## src/rtl/spike_rate_decoder.sv

```systemverilog
// spike_rate_decoder
//   Counts rising edges of the neuron axon signal over fixed-length,
//   back-to-back measurement windows. It also tracks the shortest
//   inter-spike interval inside each window. Each finished window is
//   offered to the consumer through a valid/ready handshake. If a finished
//   window arrives while the previous result is still held and not being
//   taken, the new result is dropped and the sticky overrun flag is set.
//
// Ports
//   clk         in   1  rising-edge clock
//   rst         in   1  asynchronous active-high reset
//   axon        in   1  spike level; a spike is a 0->1 transition
//   enable      in   1  run windows back to back while high
//   window      in   8  window length in cycles (0 = do not measure)
//   rate        out  8  spike count of the last delivered window
//   min_isi     out  8  smallest spike interval in that window (255 if < 2 spikes)
//   rate_valid  out  1  rate/min_isi hold an untaken result
//   rate_ready  in   1  consumer takes the result at an edge with rate_valid
//   overrun     out  1  sticky; a finished result was dropped
//
// state | meaning
// IDLE  | not measuring; waiting for enable with a non-zero window
// COUNT | inside a window, cyc runs 0..win_len-1

module spike_rate_decoder (
  input  logic       clk,
  input  logic       rst,
  input  logic       axon,
  input  logic       enable,
  input  logic [7:0] window,
  output logic [7:0] rate,
  output logic [7:0] min_isi,
  output logic       rate_valid,
  input  logic       rate_ready,
  output logic       overrun
);

  localparam logic [7:0] SAT = 8'hFF;

  typedef enum logic {
    IDLE  = 1'b0,
    COUNT = 1'b1
  } state_t;

  state_t state, state_nxt;

  logic       axon_q;
  logic [7:0] win_len;
  logic [7:0] cyc;
  logic [7:0] spk_cnt;
  logic [7:0] min_acc;
  logic [7:0] gap;
  logic       gap_vld;

  logic       spike;
  logic       win_ok;
  logic       last_cyc;
  logic       start_win;
  logic       count_en;
  logic       win_end;
  logic       load_res;
  logic       take;

  logic [7:0] spk_cnt_nxt;
  logic [7:0] isi;
  logic [7:0] min_nxt;

  assign spike    = axon & ~axon_q;
  assign win_ok   = enable && (window != 8'd0);
  assign last_cyc = (cyc == (win_len - 8'd1));

  // Window-end values include a spike landing on the final cycle, so the
  // delivered result is taken from these next-values rather than the regs.
  assign spk_cnt_nxt = (spike && (spk_cnt != SAT)) ? spk_cnt + 8'd1 : spk_cnt;
  assign isi         = (gap == SAT) ? SAT : gap + 8'd1;
  assign min_nxt     = (spike && gap_vld && (isi < min_acc)) ? isi : min_acc;

  // ---------------------------------------------------------------------
  // FSM: state register
  // ---------------------------------------------------------------------
  always_ff @(posedge clk or posedge rst) begin
    if (rst) begin
      state <= IDLE;
    end else begin
      state <= state_nxt;
    end
  end

  // ---------------------------------------------------------------------
  // FSM: next state
  // ---------------------------------------------------------------------
  always_comb begin
    state_nxt = state;
    unique case (state)
      IDLE: begin
        if (win_ok) begin
          state_nxt = COUNT;
        end
      end
      COUNT: begin
        // A completed window is delivered even if enable dropped on its
        // last cycle; only then is the follow-on window decided.
        if (last_cyc) begin
          state_nxt = win_ok ? COUNT : IDLE;
        end else if (!enable) begin
          state_nxt = IDLE;
        end
      end
      default: state_nxt = IDLE;
    endcase
  end

  // ---------------------------------------------------------------------
  // FSM: control outputs
  // ---------------------------------------------------------------------
  always_comb begin
    start_win = 1'b0;
    count_en  = 1'b0;
    win_end   = 1'b0;
    unique case (state)
      IDLE: begin
        start_win = win_ok;
      end
      COUNT: begin
        if (last_cyc) begin
          win_end   = 1'b1;
          start_win = win_ok;
        end else begin
          count_en  = enable;
        end
      end
      default: begin
        start_win = 1'b0;
      end
    endcase
  end

  // ---------------------------------------------------------------------
  // Spike edge detector; runs in every state
  // ---------------------------------------------------------------------
  always_ff @(posedge clk or posedge rst) begin
    if (rst) begin
      axon_q <= 1'b0;
    end else begin
      axon_q <= axon;
    end
  end

  // ---------------------------------------------------------------------
  // Window datapath
  // ---------------------------------------------------------------------
  always_ff @(posedge clk or posedge rst) begin
    if (rst) begin
      win_len <= 8'd0;
      cyc     <= 8'd0;
      spk_cnt <= 8'd0;
      min_acc <= SAT;
      gap     <= 8'd0;
      gap_vld <= 1'b0;
    end else if (start_win) begin
      // Window length is only sampled here, so mid-window changes wait.
      win_len <= window;
      cyc     <= 8'd0;
      spk_cnt <= 8'd0;
      min_acc <= SAT;
      gap     <= 8'd0;
      gap_vld <= 1'b0;
    end else if (count_en) begin
      cyc     <= cyc + 8'd1;
      spk_cnt <= spk_cnt_nxt;
      min_acc <= min_nxt;
      if (spike) begin
        gap     <= 8'd0;
        gap_vld <= 1'b1;
      end else if (gap_vld && (gap != SAT)) begin
        gap <= gap + 8'd1;
      end
    end
  end

  // ---------------------------------------------------------------------
  // Result handshake and overrun
  // ---------------------------------------------------------------------
  assign take     = rate_valid && rate_ready;
  assign load_res = win_end && (!rate_valid || rate_ready);

  always_ff @(posedge clk or posedge rst) begin
    if (rst) begin
      rate       <= 8'd0;
      min_isi    <= SAT;
      rate_valid <= 1'b0;
      overrun    <= 1'b0;
    end else begin
      if (load_res) begin
        rate       <= spk_cnt_nxt;
        min_isi    <= min_nxt;
        rate_valid <= 1'b1;
      end else if (take) begin
        rate_valid <= 1'b0;
      end
      if (win_end && !load_res) begin
        overrun <= 1'b1;
      end
    end
  end

endmodule

```

## config.mk

```make
export PLATFORM = ihp-sg13g2
export DESIGN_NAME = spike_rate_decoder
export DESIGN_NICKNAME = d
export VERILOG_FILES = /design/src/rtl/spike_rate_decoder.sv
export SDC_FILE = /design/constraint.sdc
export NUM_CORES = 1
export LEC_CHECK = 0
export BUFFER_PORTS_ARGS = -buffer_cell sg13g2_buf_2
export CELL_PAD_IN_SITES_DETAIL_PLACEMENT = 0
export CELL_PAD_IN_SITES_GLOBAL_PLACEMENT = 1
export CORE_MARGIN = 24
export CORE_UTILIZATION = 48
export DETAILED_ROUTE_END_ITERATION = 10
export PLACE_DENSITY_LB_ADDON = 0.25
export SYNTH_ARGS = -nofsm -noshare
export SYNTH_HDL_FRONTEND = slang
export SYNTH_SLANG_ARGS = --single-unit
```

## constraint.sdc

```tcl
create_clock -name clk -period 2.2 [get_ports clk]
set_input_delay 0.11 -clock clk [delete_from_list [all_inputs] [get_ports clk]]
set_output_delay 0.11 -clock clk [all_outputs]
set_load 0.005 [all_outputs]
```

* Word-level counts from Yosys, hierarchy flattened
Index checks and enable logic that the tools add are counted. W data, S select, Z words.
Storage, ports and cells: register bits 61, latch bits 0, bits in writable memories 0, bits in read-only memories 0, logic and storage cells 70, memories kept 0
Cells by class: add/subtract/negate cells 4, $mul 0, divide/modulo/power cells 0, $lt $le $gt $ge 1, equal/unequal tests 4, shift-type cells 0, muxes and demuxes 28, bitwise gates (word level) 3, reduce and logical (&&, ||, !) cells 18
Operator list (number):
- $mux W8 | 13
- $add A8 B1 Y8 const B | 3
- $ne A8 B8 Y1 const B | 2
- $mux W1 | 13
- $eq A8 B8 Y1 | 1
- $eq A8 B8 Y1 const B | 1
- $logic_and A1 B1 Y1 | 8
- $lt A8 B8 Y1 | 1
- $reduce_bool A8 Y1 | 1
- $sub A8 B1 Y8 const B | 1
- $reduce_bool A2 Y1 | 3
- $pmux W1 S2 | 2
- $reduce_and A2 Y1 | 2
- $reduce_bool A3 Y1 | 1
- $logic_not A1 Y1 | 2
- $not A1 Y1 | 2
- $and A1 B1 Y1 | 1
- $logic_or A1 B1 Y1 | 1

* Logic depth before layout (Yosys ltp)
Gate-level depths: netlist of the first run.
word-level depth 7, depth in mapped cells 11, mapped depth without buffers 9

* Worst setup path after synthesis of the first run
Ideal clock, no wire load.
kind reg2reg, start register gap[2], end register min_isi[3], setup time 0.138 ns, arrival time 1.517 ns, data required time 2.062 ns, path slack 0.545 ns, stages on the path, launching flop included 12, path buffers 3, clock period less this slack 1.655 ns, cell sequence dfrbpq_1 -> buf_8 -> and3_1 -> buf_8 -> and3_2 -> mux2_2 -> or2_1 -> o21ai_1 -> a21o_1 -> buf_8 -> a21oi_2 -> a221oi_1
Between the ends: word-level cells in the longest chain between the ends 5, elaborated cells on any way between the ends 6, those cells by class add/sub (1); order compare (1); eq/ne (1); mux (2); reduce/logical (1)
RTL lines:
- start, declared | line 52 | logic [7:0] gap;
- start signal, assigned | line 176 | gap <= gap + 8'd1;
- $add A8 B1 Y8 / $eq A8 B8 Y1 (equally long branches) | line 75 | assign isi = (gap == SAT) ? SAT : gap + 8'd1;
- $mux W8 * | line 75
- $lt A8 B8 Y1 | line 76 | assign min_nxt = (spike && gap_vld && (isi < min_acc)) ? isi : min_acc;
- $logic_and A1 B1 Y1 | line 76
- $mux W8 * | line 76
- end signal, assigned | line 196 | min_isi <= min_nxt;
- end, declared | line 32 | output logic [7:0] min_isi,
Every way passes the cells marked *; elsewhere a longest branch is shown, timed or not. A chain may end at the register's enable or synchronous reset.

* Worst setup path in the final report of the first run
start register win_len[2], end register cyc[1]
Between the ends: word-level cells in the longest chain between the ends 5, elaborated cells on any way between the ends 8, those cells by class add/sub (1); eq/ne (1); mux (5); reduce/logical (1)
RTL lines:
- start, declared | line 48 | logic [7:0] win_len;
- start signal, assigned | line 162 | win_len <= window;
- $sub A8 B1 Y8 * | line 70 | assign last_cyc = (cyc == (win_len - 8'd1));
- $eq A8 B8 Y1 * | line 70
- $mux W1 | line 125 | if (last_cyc) begin
- $pmux W1 S2 / $mux W1 (equally long branches) | line 120 | unique case (state)
- $mux W8 / $reduce_bool A2 Y1 (equally long branches)
- end signal, assigned | line 169 | cyc <= cyc + 8'd1;
- end, declared | line 49 | logic [7:0] cyc;
Marks and branches as above.

==> impl_metrics.py, run 1 <==
metrics = {
    "clocking": {
        "root_buffer": "buf_4",
        "cts_max_path_buffers": 2,
        "cts_htree_levels": 4,
        "cts_setup_buffers": 0,
        "path_clk_slew_ns": 0.03,
        "cts_made_buffers": 17,
        "insertion_delay_ns": 0.34,
        "cts_tree": "built",
        "clock-sinks": 61,
    },
    "status": {
        "violations": "max-fanout violations",
        "outcome": "complete, but fails checks",
    },
    "routing": {
        "routed_via_density": 6.293,
        "avgRoutedWirePerCell_um": 25.23,
        "drtIter0Drc": 181,
        "drc": 0,
        "dr.pass1.iters": 4,
        "drt.antenna.violating_nets": 0,
        "wirelength_um": 12740,
        "vias": 3178,
    },
    "synthesis": {
        "synth.avg_cell_area_um2": 15.51,
        "yosysMostFrequentCell": "dfrbpq_1",
        "ys_seq_elements": 61,
        "synth.top_cells.by_area": "dfrbpq_1 44%, o21ai_1 7.3%, nand2_1 4.3%",
        "synth.distinct_cells": 40,
        "synth-seq-area-share_pct": 44.29,
        "yosysTopAreaCell": "dfrbpq_1",
        "syn_nets": 448,
        "syn_inst": 435,
        "synthesis.area_um2": 6748,
        "synth_warnings": 1,
        "synth_top_area_share_pct": 44.29,
        "synth_commonest_cells": "61 x dfrbpq_1, 54 x o21ai_1, 40 x nand2_1",
        "synthFlopType": "dfrbpq_1",
    },
    "placed_design": {
        "dp_cells": 476,
        "gp_congestion": 0.4720,
        "dpl-instance-area_um2": 6956,
        "dp_hpwl_um": 9755,
        "pre_cts_ws_ns": 0.2598,
        "portBuffers": 30,
    },
    "finish": {
        "syn2layout_area_growth_pct": 11.48,
        "stdcell_area_um2": 7523,
        "n_antenna_cell": 0,
        "instances_no_fill": 505,
        "nets": 517,
        "drive_gt1_share_pct": 13.47,
        "postLayoutCoreUtil_pct": 55.95,
        "fillers": 777,
    },
    "hold_path": {
        "min_path_type": "input port to flip-flop",
    },
    "run": {
        "maxCapViolCount": 0,
    },
    "worst_setup_path": {
        "cpPeakStageDelay_ns": 0.25,
        "end_kind": "flip-flop",
        "worstSetupPathType": "flip-flop to flip-flop",
        "path_buf_inv": 3,
        "critPathTopFamily": "simple AND/OR/NAND/NOR gates",
        "path_cells": "or3_1 -> nor4_2 -> mux2_1 -> or4_2 -> a21oi_1 -> buf_2 -> buf_8 -> buf_1 -> nor2_1",
        "crit_required_ns": 2.42,
        "cp_max_fo": 8,
        "worstSetupStartpointType": "flip-flop",
        "critPathArrivalTime_ns": 2.11,
        "cpMaxStageDelayCell": "a21oi_1",
    },
    "global_route": {
        "grt_overflow": 0,
        "grt.total_usage_pct": 6.490,
        "grt_pass1_vias": 3326,
        "antenna_found_initial": 0,
        "grt_max_degree": 17,
        "grt_pass1_wl_um": 21100,
    },
    "sta": {
        "drv_fanout": 1,
        "rsz0062_at_grt": "false",
        "final-hold-violation-count": 0,
        "finalSetupViolations": 0,
        "maxSlewViolCount": 0,
        "layout_setup_ws_ns": 0.3091,
        "fmaxAchievable_mhz": 528.8,
        "slew_headroom_pct": 83.81,
        "max_slew.worst_pin.slew_ns": 0.4058,
        "finalCritPeriodShare_pct": 85.95,
        "finClkSkew_ns": 0.007103,
        "tns_ns": 0,
        "min_period_ns": 1.891,
    },
    "floorplan": {
        "fp.coreArea_um2": 13440,
        "ios": 31,
        "rows": 30,
        "die_h_um": 166.6,
        "fp.dieW_um": 166.6,
        "n_tap_cell": 0,
        "initial_utilization_pct": 50.19,
        "die-area_um2": 27740,
    },
    "pwr": {
        "peakVddDrop_uv": 4980,
        "power_density_nw_per_um2": 372.6,
        "p_leak_nw": 402.8,
    },
}
## cell type report
| cell class | instances | area [µm²] | share of cell area, % |
|---|---|---|---|
| inverter | 30 | 165.1 | 2.195 |
| sequential | 61 | 2988 | 39.73 |
| multi-input combinational | 314 | 3222 | 42.84 |
| clock inverter | 3 | 16.33 | 0.2171 |
| timing repair buffer | 80 | 738.5 | 9.817 |
| clock buffer | 17 | 391.9 | 5.210 |
## stage by stage
stage	hold slack, ns	total power [W]
finish	0.04407	0.002803
global route	0.03803	0.002912
CTS	0.04459	0.002817
detailed placement	0.2108	0.001930
floorplan	0.1422	0.001865
global placement	0.2082	0.001924
## state kept, by name, indices dropped and copies added (netlist names)
| signal | cells |
|---|---|
| gap_vld | 1 |
| cyc | 8 |
| gap | 8 |
| rate_valid | 1 |
| axon_q | 1 |
| min_isi | 8 |
| state | 1 |
| overrun | 1 |
| win_len | 8 |
| spk_cnt | 8 |
| min_acc | 8 |
| rate | 8 |
## cell usage in the layout (no fill, tap or decap), types with 10 or more instances in the layout
master    synthesis  layout
a21oi_1          25      25
inv_1            29      32
dfrbpq_1         61      61
buf_8             5      17
buf_2            13      33
buf_1             8      37
a21o_1           13      13
nand2_1          40      40
a221oi_1         11      11
nand2b_1         14      14
nor2b_1          10      10
o21ai_1          54      54
xor2_1           13      13
mux2_1           11      11
nor2_1           26      26
nor3_1           15      15
nand3_1          19      19
## power breakdown
group	total [W]	switching, W	internal (W)
clock network	0.000874	0.000322	0.000551
logic	0.000289	0.000162	0.000127
registers	0.00164	0.0000479	0.00159
total	0.00280	0.000532	0.00227
## worst reg2reg max path, stage by stage (launching register included)
cell	delay (ns)
dfrbpq_1	0.22
or3_1	0.22
nor4_2	0.19
mux2_1	0.23
or4_2	0.23
a21oi_1	0.25
buf_2	0.19
buf_8	0.10
buf_1	0.11
nor2_1	0.05
## final timing paths
kind	slack, ns	start	depth (start not counted)	to
max in group asynchronous	1.54	rst	4	state$_DFF_PP0_
max	0.31	win_len[2]$_DFFE_PP0P_	9	cyc[1]$_DFFE_PP0P_
min	0.04	rate_ready	3	rate_valid$_DFFE_PP0P_
min in group asynchronous	0.20	rst	2	spk_cnt[2]$_DFFE_PP0P_
max reg2reg	0.31	win_len[2]$_DFFE_PP0P_	9	cyc[1]$_DFFE_PP0P_
min reg2reg	0.28	min_isi[5]$_DFFE_PP1P_	2	min_isi[5]$_DFFE_PP1P_
## timing repair
| action | CTS | global route |
|---|---|---|
| hold buffers | 9 | 0 |
| setup endpoints to repair | 0 | 4 |
| resized for setup | 0 | 1 |
| hold endpoints to repair | 9 | 0 |
## cells by family after synthesis
family                 synth area share, %
AO/OA/AOI/OAI                        16.72
XOR/XNOR                             3.872
buffers and inverters                8.121
flip-flops                           44.29
multiplexers                         3.254
AND/OR/NAND/NOR                      23.74
## layer usage
layer   up-vias  track usage (%)  routed length [µm]
Metal1     1698                -                   -
Metal2     1419            17.27                7154
Metal5        -                0                   0
Metal3       61            9.571                5279
Metal4        0                0                 306
(Power assumes the default switching activity.)
==> inputs of run 2 (changes only) <==
CORE_ASPECT_RATIO = 0.9   (was default)
==> run 2 against run 1 <==
Effect of this change:
- the flow still finishes with violations (max-fanout violations)
- via count grew 0.66%
- total power shrank 0.47%
- sequential power is essentially flat
- highest routed layer unchanged
- non-clock buffer count shrank 5
- critical path type unchanged
==> impl_metrics.py, run 2 (synthesized netlist as in run 1, its figures left out) <==
metrics = {
    "routing": {
        "wl_metal2_um": 6469,
        "route.metal4.wl_um": 511,
        "avgRoutedWirePerCell_um": 24.34,
        "routed_via_density": 6.398,
        "dr.pass1.iters": 4,
        "drc": 0,
        "drtIter0Drc": 217,
        "vias": 3199,
        "drt.antenna.violating_nets": 0,
        "route.metal3.wl_um": 5187,
        "wirelength_um": 12170,
    },
    "pwr": {
        "p_leak_nw": 424.7,
        "power_density_nw_per_um2": 373.6,
        "peakVddDrop_uv": 4325,
    },
    "sta": {
        "min_period_ns": 1.892,
        "tns_ns": 0,
        "final-hold-violation-count": 0,
        "drv_fanout": 1,
        "finalSetupViolations": 0,
        "rsz0062_at_grt": "false",
        "slew_headroom_pct": 85.29,
        "fmaxAchievable_mhz": 528.5,
        "max_slew.worst_pin.slew_ns": 0.3687,
        "finalCritPeriodShare_pct": 86.00,
        "maxSlewViolCount": 0,
        "finClkSkew_ns": 0.005704,
    },
    "floorplan": {
        "initial_utilization_pct": 49.32,
        "fp.dieW_um": 173.0,
        "ios": 31,
        "rows": 29,
        "die-area_um2": 27760,
        "n_tap_cell": 0,
        "die_h_um": 160.5,
        "fp.coreArea_um2": 13680,
    },
    "global_route": {
        "grt.total_usage_pct": 6.087,
        "grt_pass1_vias": 3176,
        "grt_max_degree": 17,
        "antenna_found_initial": 0,
        "grt_overflow": 0,
        "grt_pass1_wl_um": 19920,
    },
    "worst_setup_path": {
        "worstSetupPathType": "flip-flop to flip-flop",
        "worstSetupStartpointType": "flip-flop",
        "critPathArrivalTime_ns": 2.07,
        "end_kind": "flip-flop",
        "cp_max_fo": 8,
        "crit_required_ns": 2.38,
    },
    "placed_design": {
        "gp_congestion": 0.4796,
        "dp_hpwl_um": 9305,
        "portBuffers": 30,
        "dp_cells": 471,
    },
    "clocking": {
        "cts_htree_levels": 4,
        "clock-sinks": 61,
        "cts_max_path_buffers": 2,
        "cts_made_buffers": 17,
        "cts_setup_buffers": 0,
        "insertion_delay_ns": 0.33,
        "path_clk_slew_ns": 0.03,
        "root_buffer": "buf_4",
        "cts_tree": "built",
    },
    "finish": {
        "final_common_cell": "dfrbpq_1",
        "final_cell_mix": "61 x dfrbpq_1, 54 x o21ai_1, 40 x nand2_1",
        "syn2layout_area_growth_pct": 10.65,
        "nets": 512,
        "instances_no_fill": 500,
        "drive_gt1_share_pct": 13.40,
        "n_antenna_cell": 0,
    },
    "status": {
        "violations": "max-fanout violations",
        "outcome": "complete, but fails checks",
    },
    "run": {
        "maxCapViolCount": 0,
    },
    "hold_path": {
        "min_path_type": "input port to flip-flop",
    },
}
==> run 2: changes by cell type in the layout (fill, tap and decap cells not counted) <==
| cell | before | now |
|---|---|---|
| buf_1 | 37 | 32 |
| buf_4 | 1 | 2 |
| buf_8 | 17 | 16 |
| nor4_1 | 2 | 3 |
| nor4_2 | 3 | 2 |
==> run 2: worst paths after layout <==
| check | from | endpoint | slack, ns | cells past startpoint |
|---|---|---|---|---|
| min reg2reg | rate[1]$_DFFE_PP0P_ | rate[1]$_DFFE_PP0P_ | 0.28 | 2 |
| min in group asynchronous | rst | min_isi[6]$_DFFE_PP1P_ | 0.14 | 2 |
| max | gap[0]$_DFFE_PP0P_ | min_isi[3]$_DFFE_PP1P_ | 0.31 | 9 |
| max in group asynchronous | rst | gap[4]$_DFFE_PP0P_ | 1.52 | 4 |
| max reg2reg | gap[0]$_DFFE_PP0P_ | min_isi[3]$_DFFE_PP1P_ | 0.31 | 9 |
| min | rate_ready | overrun$_DFFE_PP0P_ | 0.10 | 3 |
==> run 2: critical path, stage by stage, from the launching register on <==
cell and delay (ns):
dfrbpq_1 0.25, and3_1 0.19, buf_1 0.16, nand4_1 0.17, and3_1 0.15, or2_1 0.11
o21ai_1 0.18, a21o_1 0.27, a21oi_2 0.10, a221oi_1 0.16
==> run 2: timing repair <==
action | in CTS | in global routing
endpoints found under the hold margin | 9 | 0
hold buffers | 9 | 0
gates resized for setup | 0 | 0
==> run 2: final cells by class <==
cell class / count / area, µm²
fillers: 774 / 6214
multi-input cells: 314 / 3211
flip-flops and latches: 61 / 2988
repair buffers: 75 / 693.1
clock buffers: 17 / 391.9
inverters: 30 / 165.1
clock inverters: 3 / 16.33
==> run 2: metal layers <==
layer / global-route usage [%] / vias up / part of all wire (%)
Metal1: - / 1684 / -
Metal4: 0 / 0 / 4.2
Metal3: 9.411 / 91 / 43
Metal5: 0 / - / 0
Metal2: 15.65 / 1424 / 53
==> run 2: power by group <==
part	internal (W)	switching, W	total (W)
clock	0.000550	0.000320	0.000871
sequential	0.00159	0.0000488	0.00164
combinational	0.000123	0.000154	0.000277
==> run 2: stage by stage <==
step | hold WS (ns) | cell area, µm² | power [W] | utilization [%] | setup WS, ns
6_report | 0.1041 | 7466 | 0.002789 | 54.58 | 0.3080
5_1_grt | 0.07314 | 7466 | 0.002902 | 54.58 | 0.07807
4_1_cts | 0.08500 | 7466 | 0.002813 | 54.58 | 0.3131
3_5_place_dp | 0.2061 | 6911 | 0.001925 | 50.52 | 0.3190
3_3_place_gp | 0.2076 | 6911 | 0.001919 | 50.52 | 0.3206
2_1_floorplan | 0.1422 | 6748 | 0.001865 | - | 0.5446
==> inputs of run 3 (changes only) <==
CORE_UTILIZATION = 45   (was 48)
clock period = 2.15 ns   (was 2.2 ns; I/O delays follow)
==> run 3 against run 2 <==
Effect of this change:
- the flow still finishes with violations (max-fanout violations)
- combinational power up 6%
- non-clock buffer count rose by 6
- register-to-register slack lost 0.15 ns
- worst hold slack lost 0.073 ns
- clock power up 2%
- final area up 0.53%
- sequential power about the same
- cell count increased by 1.2%
- die area up 4.7%
==> impl_metrics.py, run 3 (synthesized netlist as in run 1, its figures left out) <==
metrics = {
    "floorplan": {
        "initial_utilization_pct": 46.26,
        "fp.coreArea_um2": 14590,
        "ios": 31,
        "fp.dieW_um": 177.1,
        "rows": 30,
        "n_tap_cell": 0,
        "die-area_um2": 29070,
        "die_h_um": 164.2,
    },
    "worst_setup_path": {
        "crit_required_ns": 2.34,
        "reg2reg_slack_ns": 0.16,
        "cp_max_fo": 6,
        "path_cells": "or3_1 -> nor4_1 -> mux2_1 -> nor4_2 -> nand2_1 -> nor2b_1 -> and4_1 -> a221oi_1",
        "r2r-start": "win_len[2]$_DFFE_PP0P_",
        "cpPeakStageDelay_ns": 0.32,
        "path_buf_inv": 0,
        "crit_start": "win_len[2]$_DFFE_PP0P_",
        "cpMaxStageDelayCell": "nor2b_1",
        "critPathArrivalTime_ns": 2.18,
        "worstSetupPathType": "flip-flop to flip-flop",
        "worstSetupStartpointType": "flip-flop",
        "end_kind": "flip-flop",
        "critPathTopFamily": "simple AND/OR/NAND/NOR gates",
    },
    "clocking": {
        "cts_setup_buffers": 0,
        "cts_htree_levels": 4,
        "insertion_delay_ns": 0.33,
        "cts_tree": "built",
        "cts_made_buffers": 17,
        "clock-sinks": 61,
        "root_buffer": "buf_4",
        "path_clk_slew_ns": 0.03,
        "cts_max_path_buffers": 2,
    },
    "sta": {
        "finClkSkew_ns": 0.004956,
        "max_slew.worst_pin.slew_ns": 0.3727,
        "fmaxAchievable_mhz": 502.1,
        "finalCritPeriodShare_pct": 92.63,
        "maxSlewViolCount": 0,
        "tns_ns": 0,
        "final-hold-violation-count": 0,
        "finalSetupViolations": 0,
        "drv_fanout": 1,
        "slew_headroom_pct": 85.14,
        "min_period_ns": 1.992,
        "rsz0062_at_grt": "false",
    },
    "global_route": {
        "grt_use_metal2_pct": 15.91,
        "grt_pass1_wl_um": 20570,
        "metal4_usage_pct": 0.03166,
        "antenna_found_initial": 0,
        "grt.total_usage_pct": 6.170,
        "grt_max_degree": 17,
        "grt.busiest_layer": "Metal2",
        "grt_pass1_vias": 3397,
        "grt_overflow": 0,
        "grt_util_metal3_pct": 9.511,
    },
    "pwr": {
        "total_power_w": 0.002856,
        "switchingPower_w": 0.0005354,
        "comb_power_share_pct": 10.3,
        "peakVddDrop_uv": 5129,
        "swShare_pct": 18.74,
        "power.internal_w": 0.002320,
        "sequentialPowerShare_pct": 58.6,
        "power_frac_clock_pct": 31.1,
        "power_density_nw_per_um2": 380.5,
        "p_leak_nw": 474.7,
    },
    "status": {
        "outcome": "complete, but fails checks",
        "violations": "max-fanout violations",
    },
    "routing": {
        "dr.pass1.iters": 4,
        "avgRoutedWirePerCell_um": 24.79,
        "drt.antenna.violating_nets": 0,
        "vias": 3265,
        "wirelength_um": 12540,
        "routed_via_density": 6.453,
        "drc": 0,
        "drtIter0Drc": 205,
    },
    "finish": {
        "final_cell_mix": "61 x dfrbpq_1, 54 x o21ai_1, 40 x nand2_1",
        "drive_gt1_share_pct": 13.44,
        "postLayoutCoreUtil_pct": 51.46,
        "fillers": 869,
        "instances_no_fill": 506,
        "final_common_cell": "dfrbpq_1",
        "n_antenna_cell": 0,
        "syn2layout_area_growth_pct": 11.24,
        "stdcell_area_um2": 7506,
        "nets": 518,
    },
    "hold_path": {
        "hp-start": "rate_ready",
        "min_path_type": "input port to flip-flop",
    },
    "placed_design": {
        "dp_cells": 477,
        "dp_hpwl_um": 9662,
        "gp_congestion": 0.4924,
        "portBuffers": 30,
        "dpl-instance-area_um2": 6951,
    },
    "run": {
        "maxCapViolCount": 0,
    },
}
## run 3: cell types whose count changed in the layout (fill, tap and decap cells not counted)
cell,change
buf_1,+5
buf_2,+2
buf_4,-1
## run 3: per-layer routing
layer   up-vias  wire length, µm  part of all wire, %
Metal4        0              321                  2.6
Metal5        -                0                    0
Metal3       77             5262                   42
Metal1     1701                -                    -
Metal2     1487             6959                   55
## run 3: cell type report
type	count	area (µm²)	share of cell area [%]
inverter	30	165.1	2.200
clock buffer	17	391.9	5.221
multi-input combinational	314	3211	42.78
timing repair buffer	81	733.0	9.766
sequential	61	2988	39.81
clock inverter	3	16.33	0.2175
## run 3: per-stage QoR
step	setup slack [ns]	hold WS, ns
2_1_floorplan	0.4946	0.1397
3_3_place_gp	0.2620	0.2047
3_5_place_dp	0.1783	0.2062
4_1_cts	0.1837	0.01604
5_1_grt	0.01465	0.02602
6_report	0.1584	0.03081
## run 3: worst paths after layout
| path | endpoint | cells after the start |
|---|---|---|
| max in group asynchronous | gap[6]$_DFFE_PP0P_ | 4 |
| min reg2reg | rate[3]$_DFFE_PP0P_ | 2 |
| max reg2reg | min_isi[2]$_DFFE_PP1P_ | 8 |
| max | min_isi[2]$_DFFE_PP1P_ | 8 |
| min in group asynchronous | gap_vld$_DFFE_PP0P_ | 2 |
| min | rate_valid$_DFFE_PP0P_ | 3 |
## run 3: timing repair
action | in CTS | in global routing
resized for setup | 0 | 0
hold endpoints to repair | 9 | 0
hold buffers | 9 | 0
## run 3: worst register-to-register path, delay by kind of cell (launching register included)
family / cells / stage delay (ns)
simple gates: 6 / 1.29
mux: 1 / 0.25
flops: 1 / 0.22
compound gates: 1 / 0.10
## run 3: power groups by stage
stage / clock [W] / sequential (W) / combinational (W)
after floorplan: 0 / 0.00168 / 0.000233
after global placement: 0 / 0.00169 / 0.000280
after detailed placement: 0 / 0.00169 / 0.000284
after CTS: 0.000907 / 0.00167 / 0.000296
final: 0.000889 / 0.00167 / 0.000294
after global routing: 0.000958 / 0.00168 / 0.000332
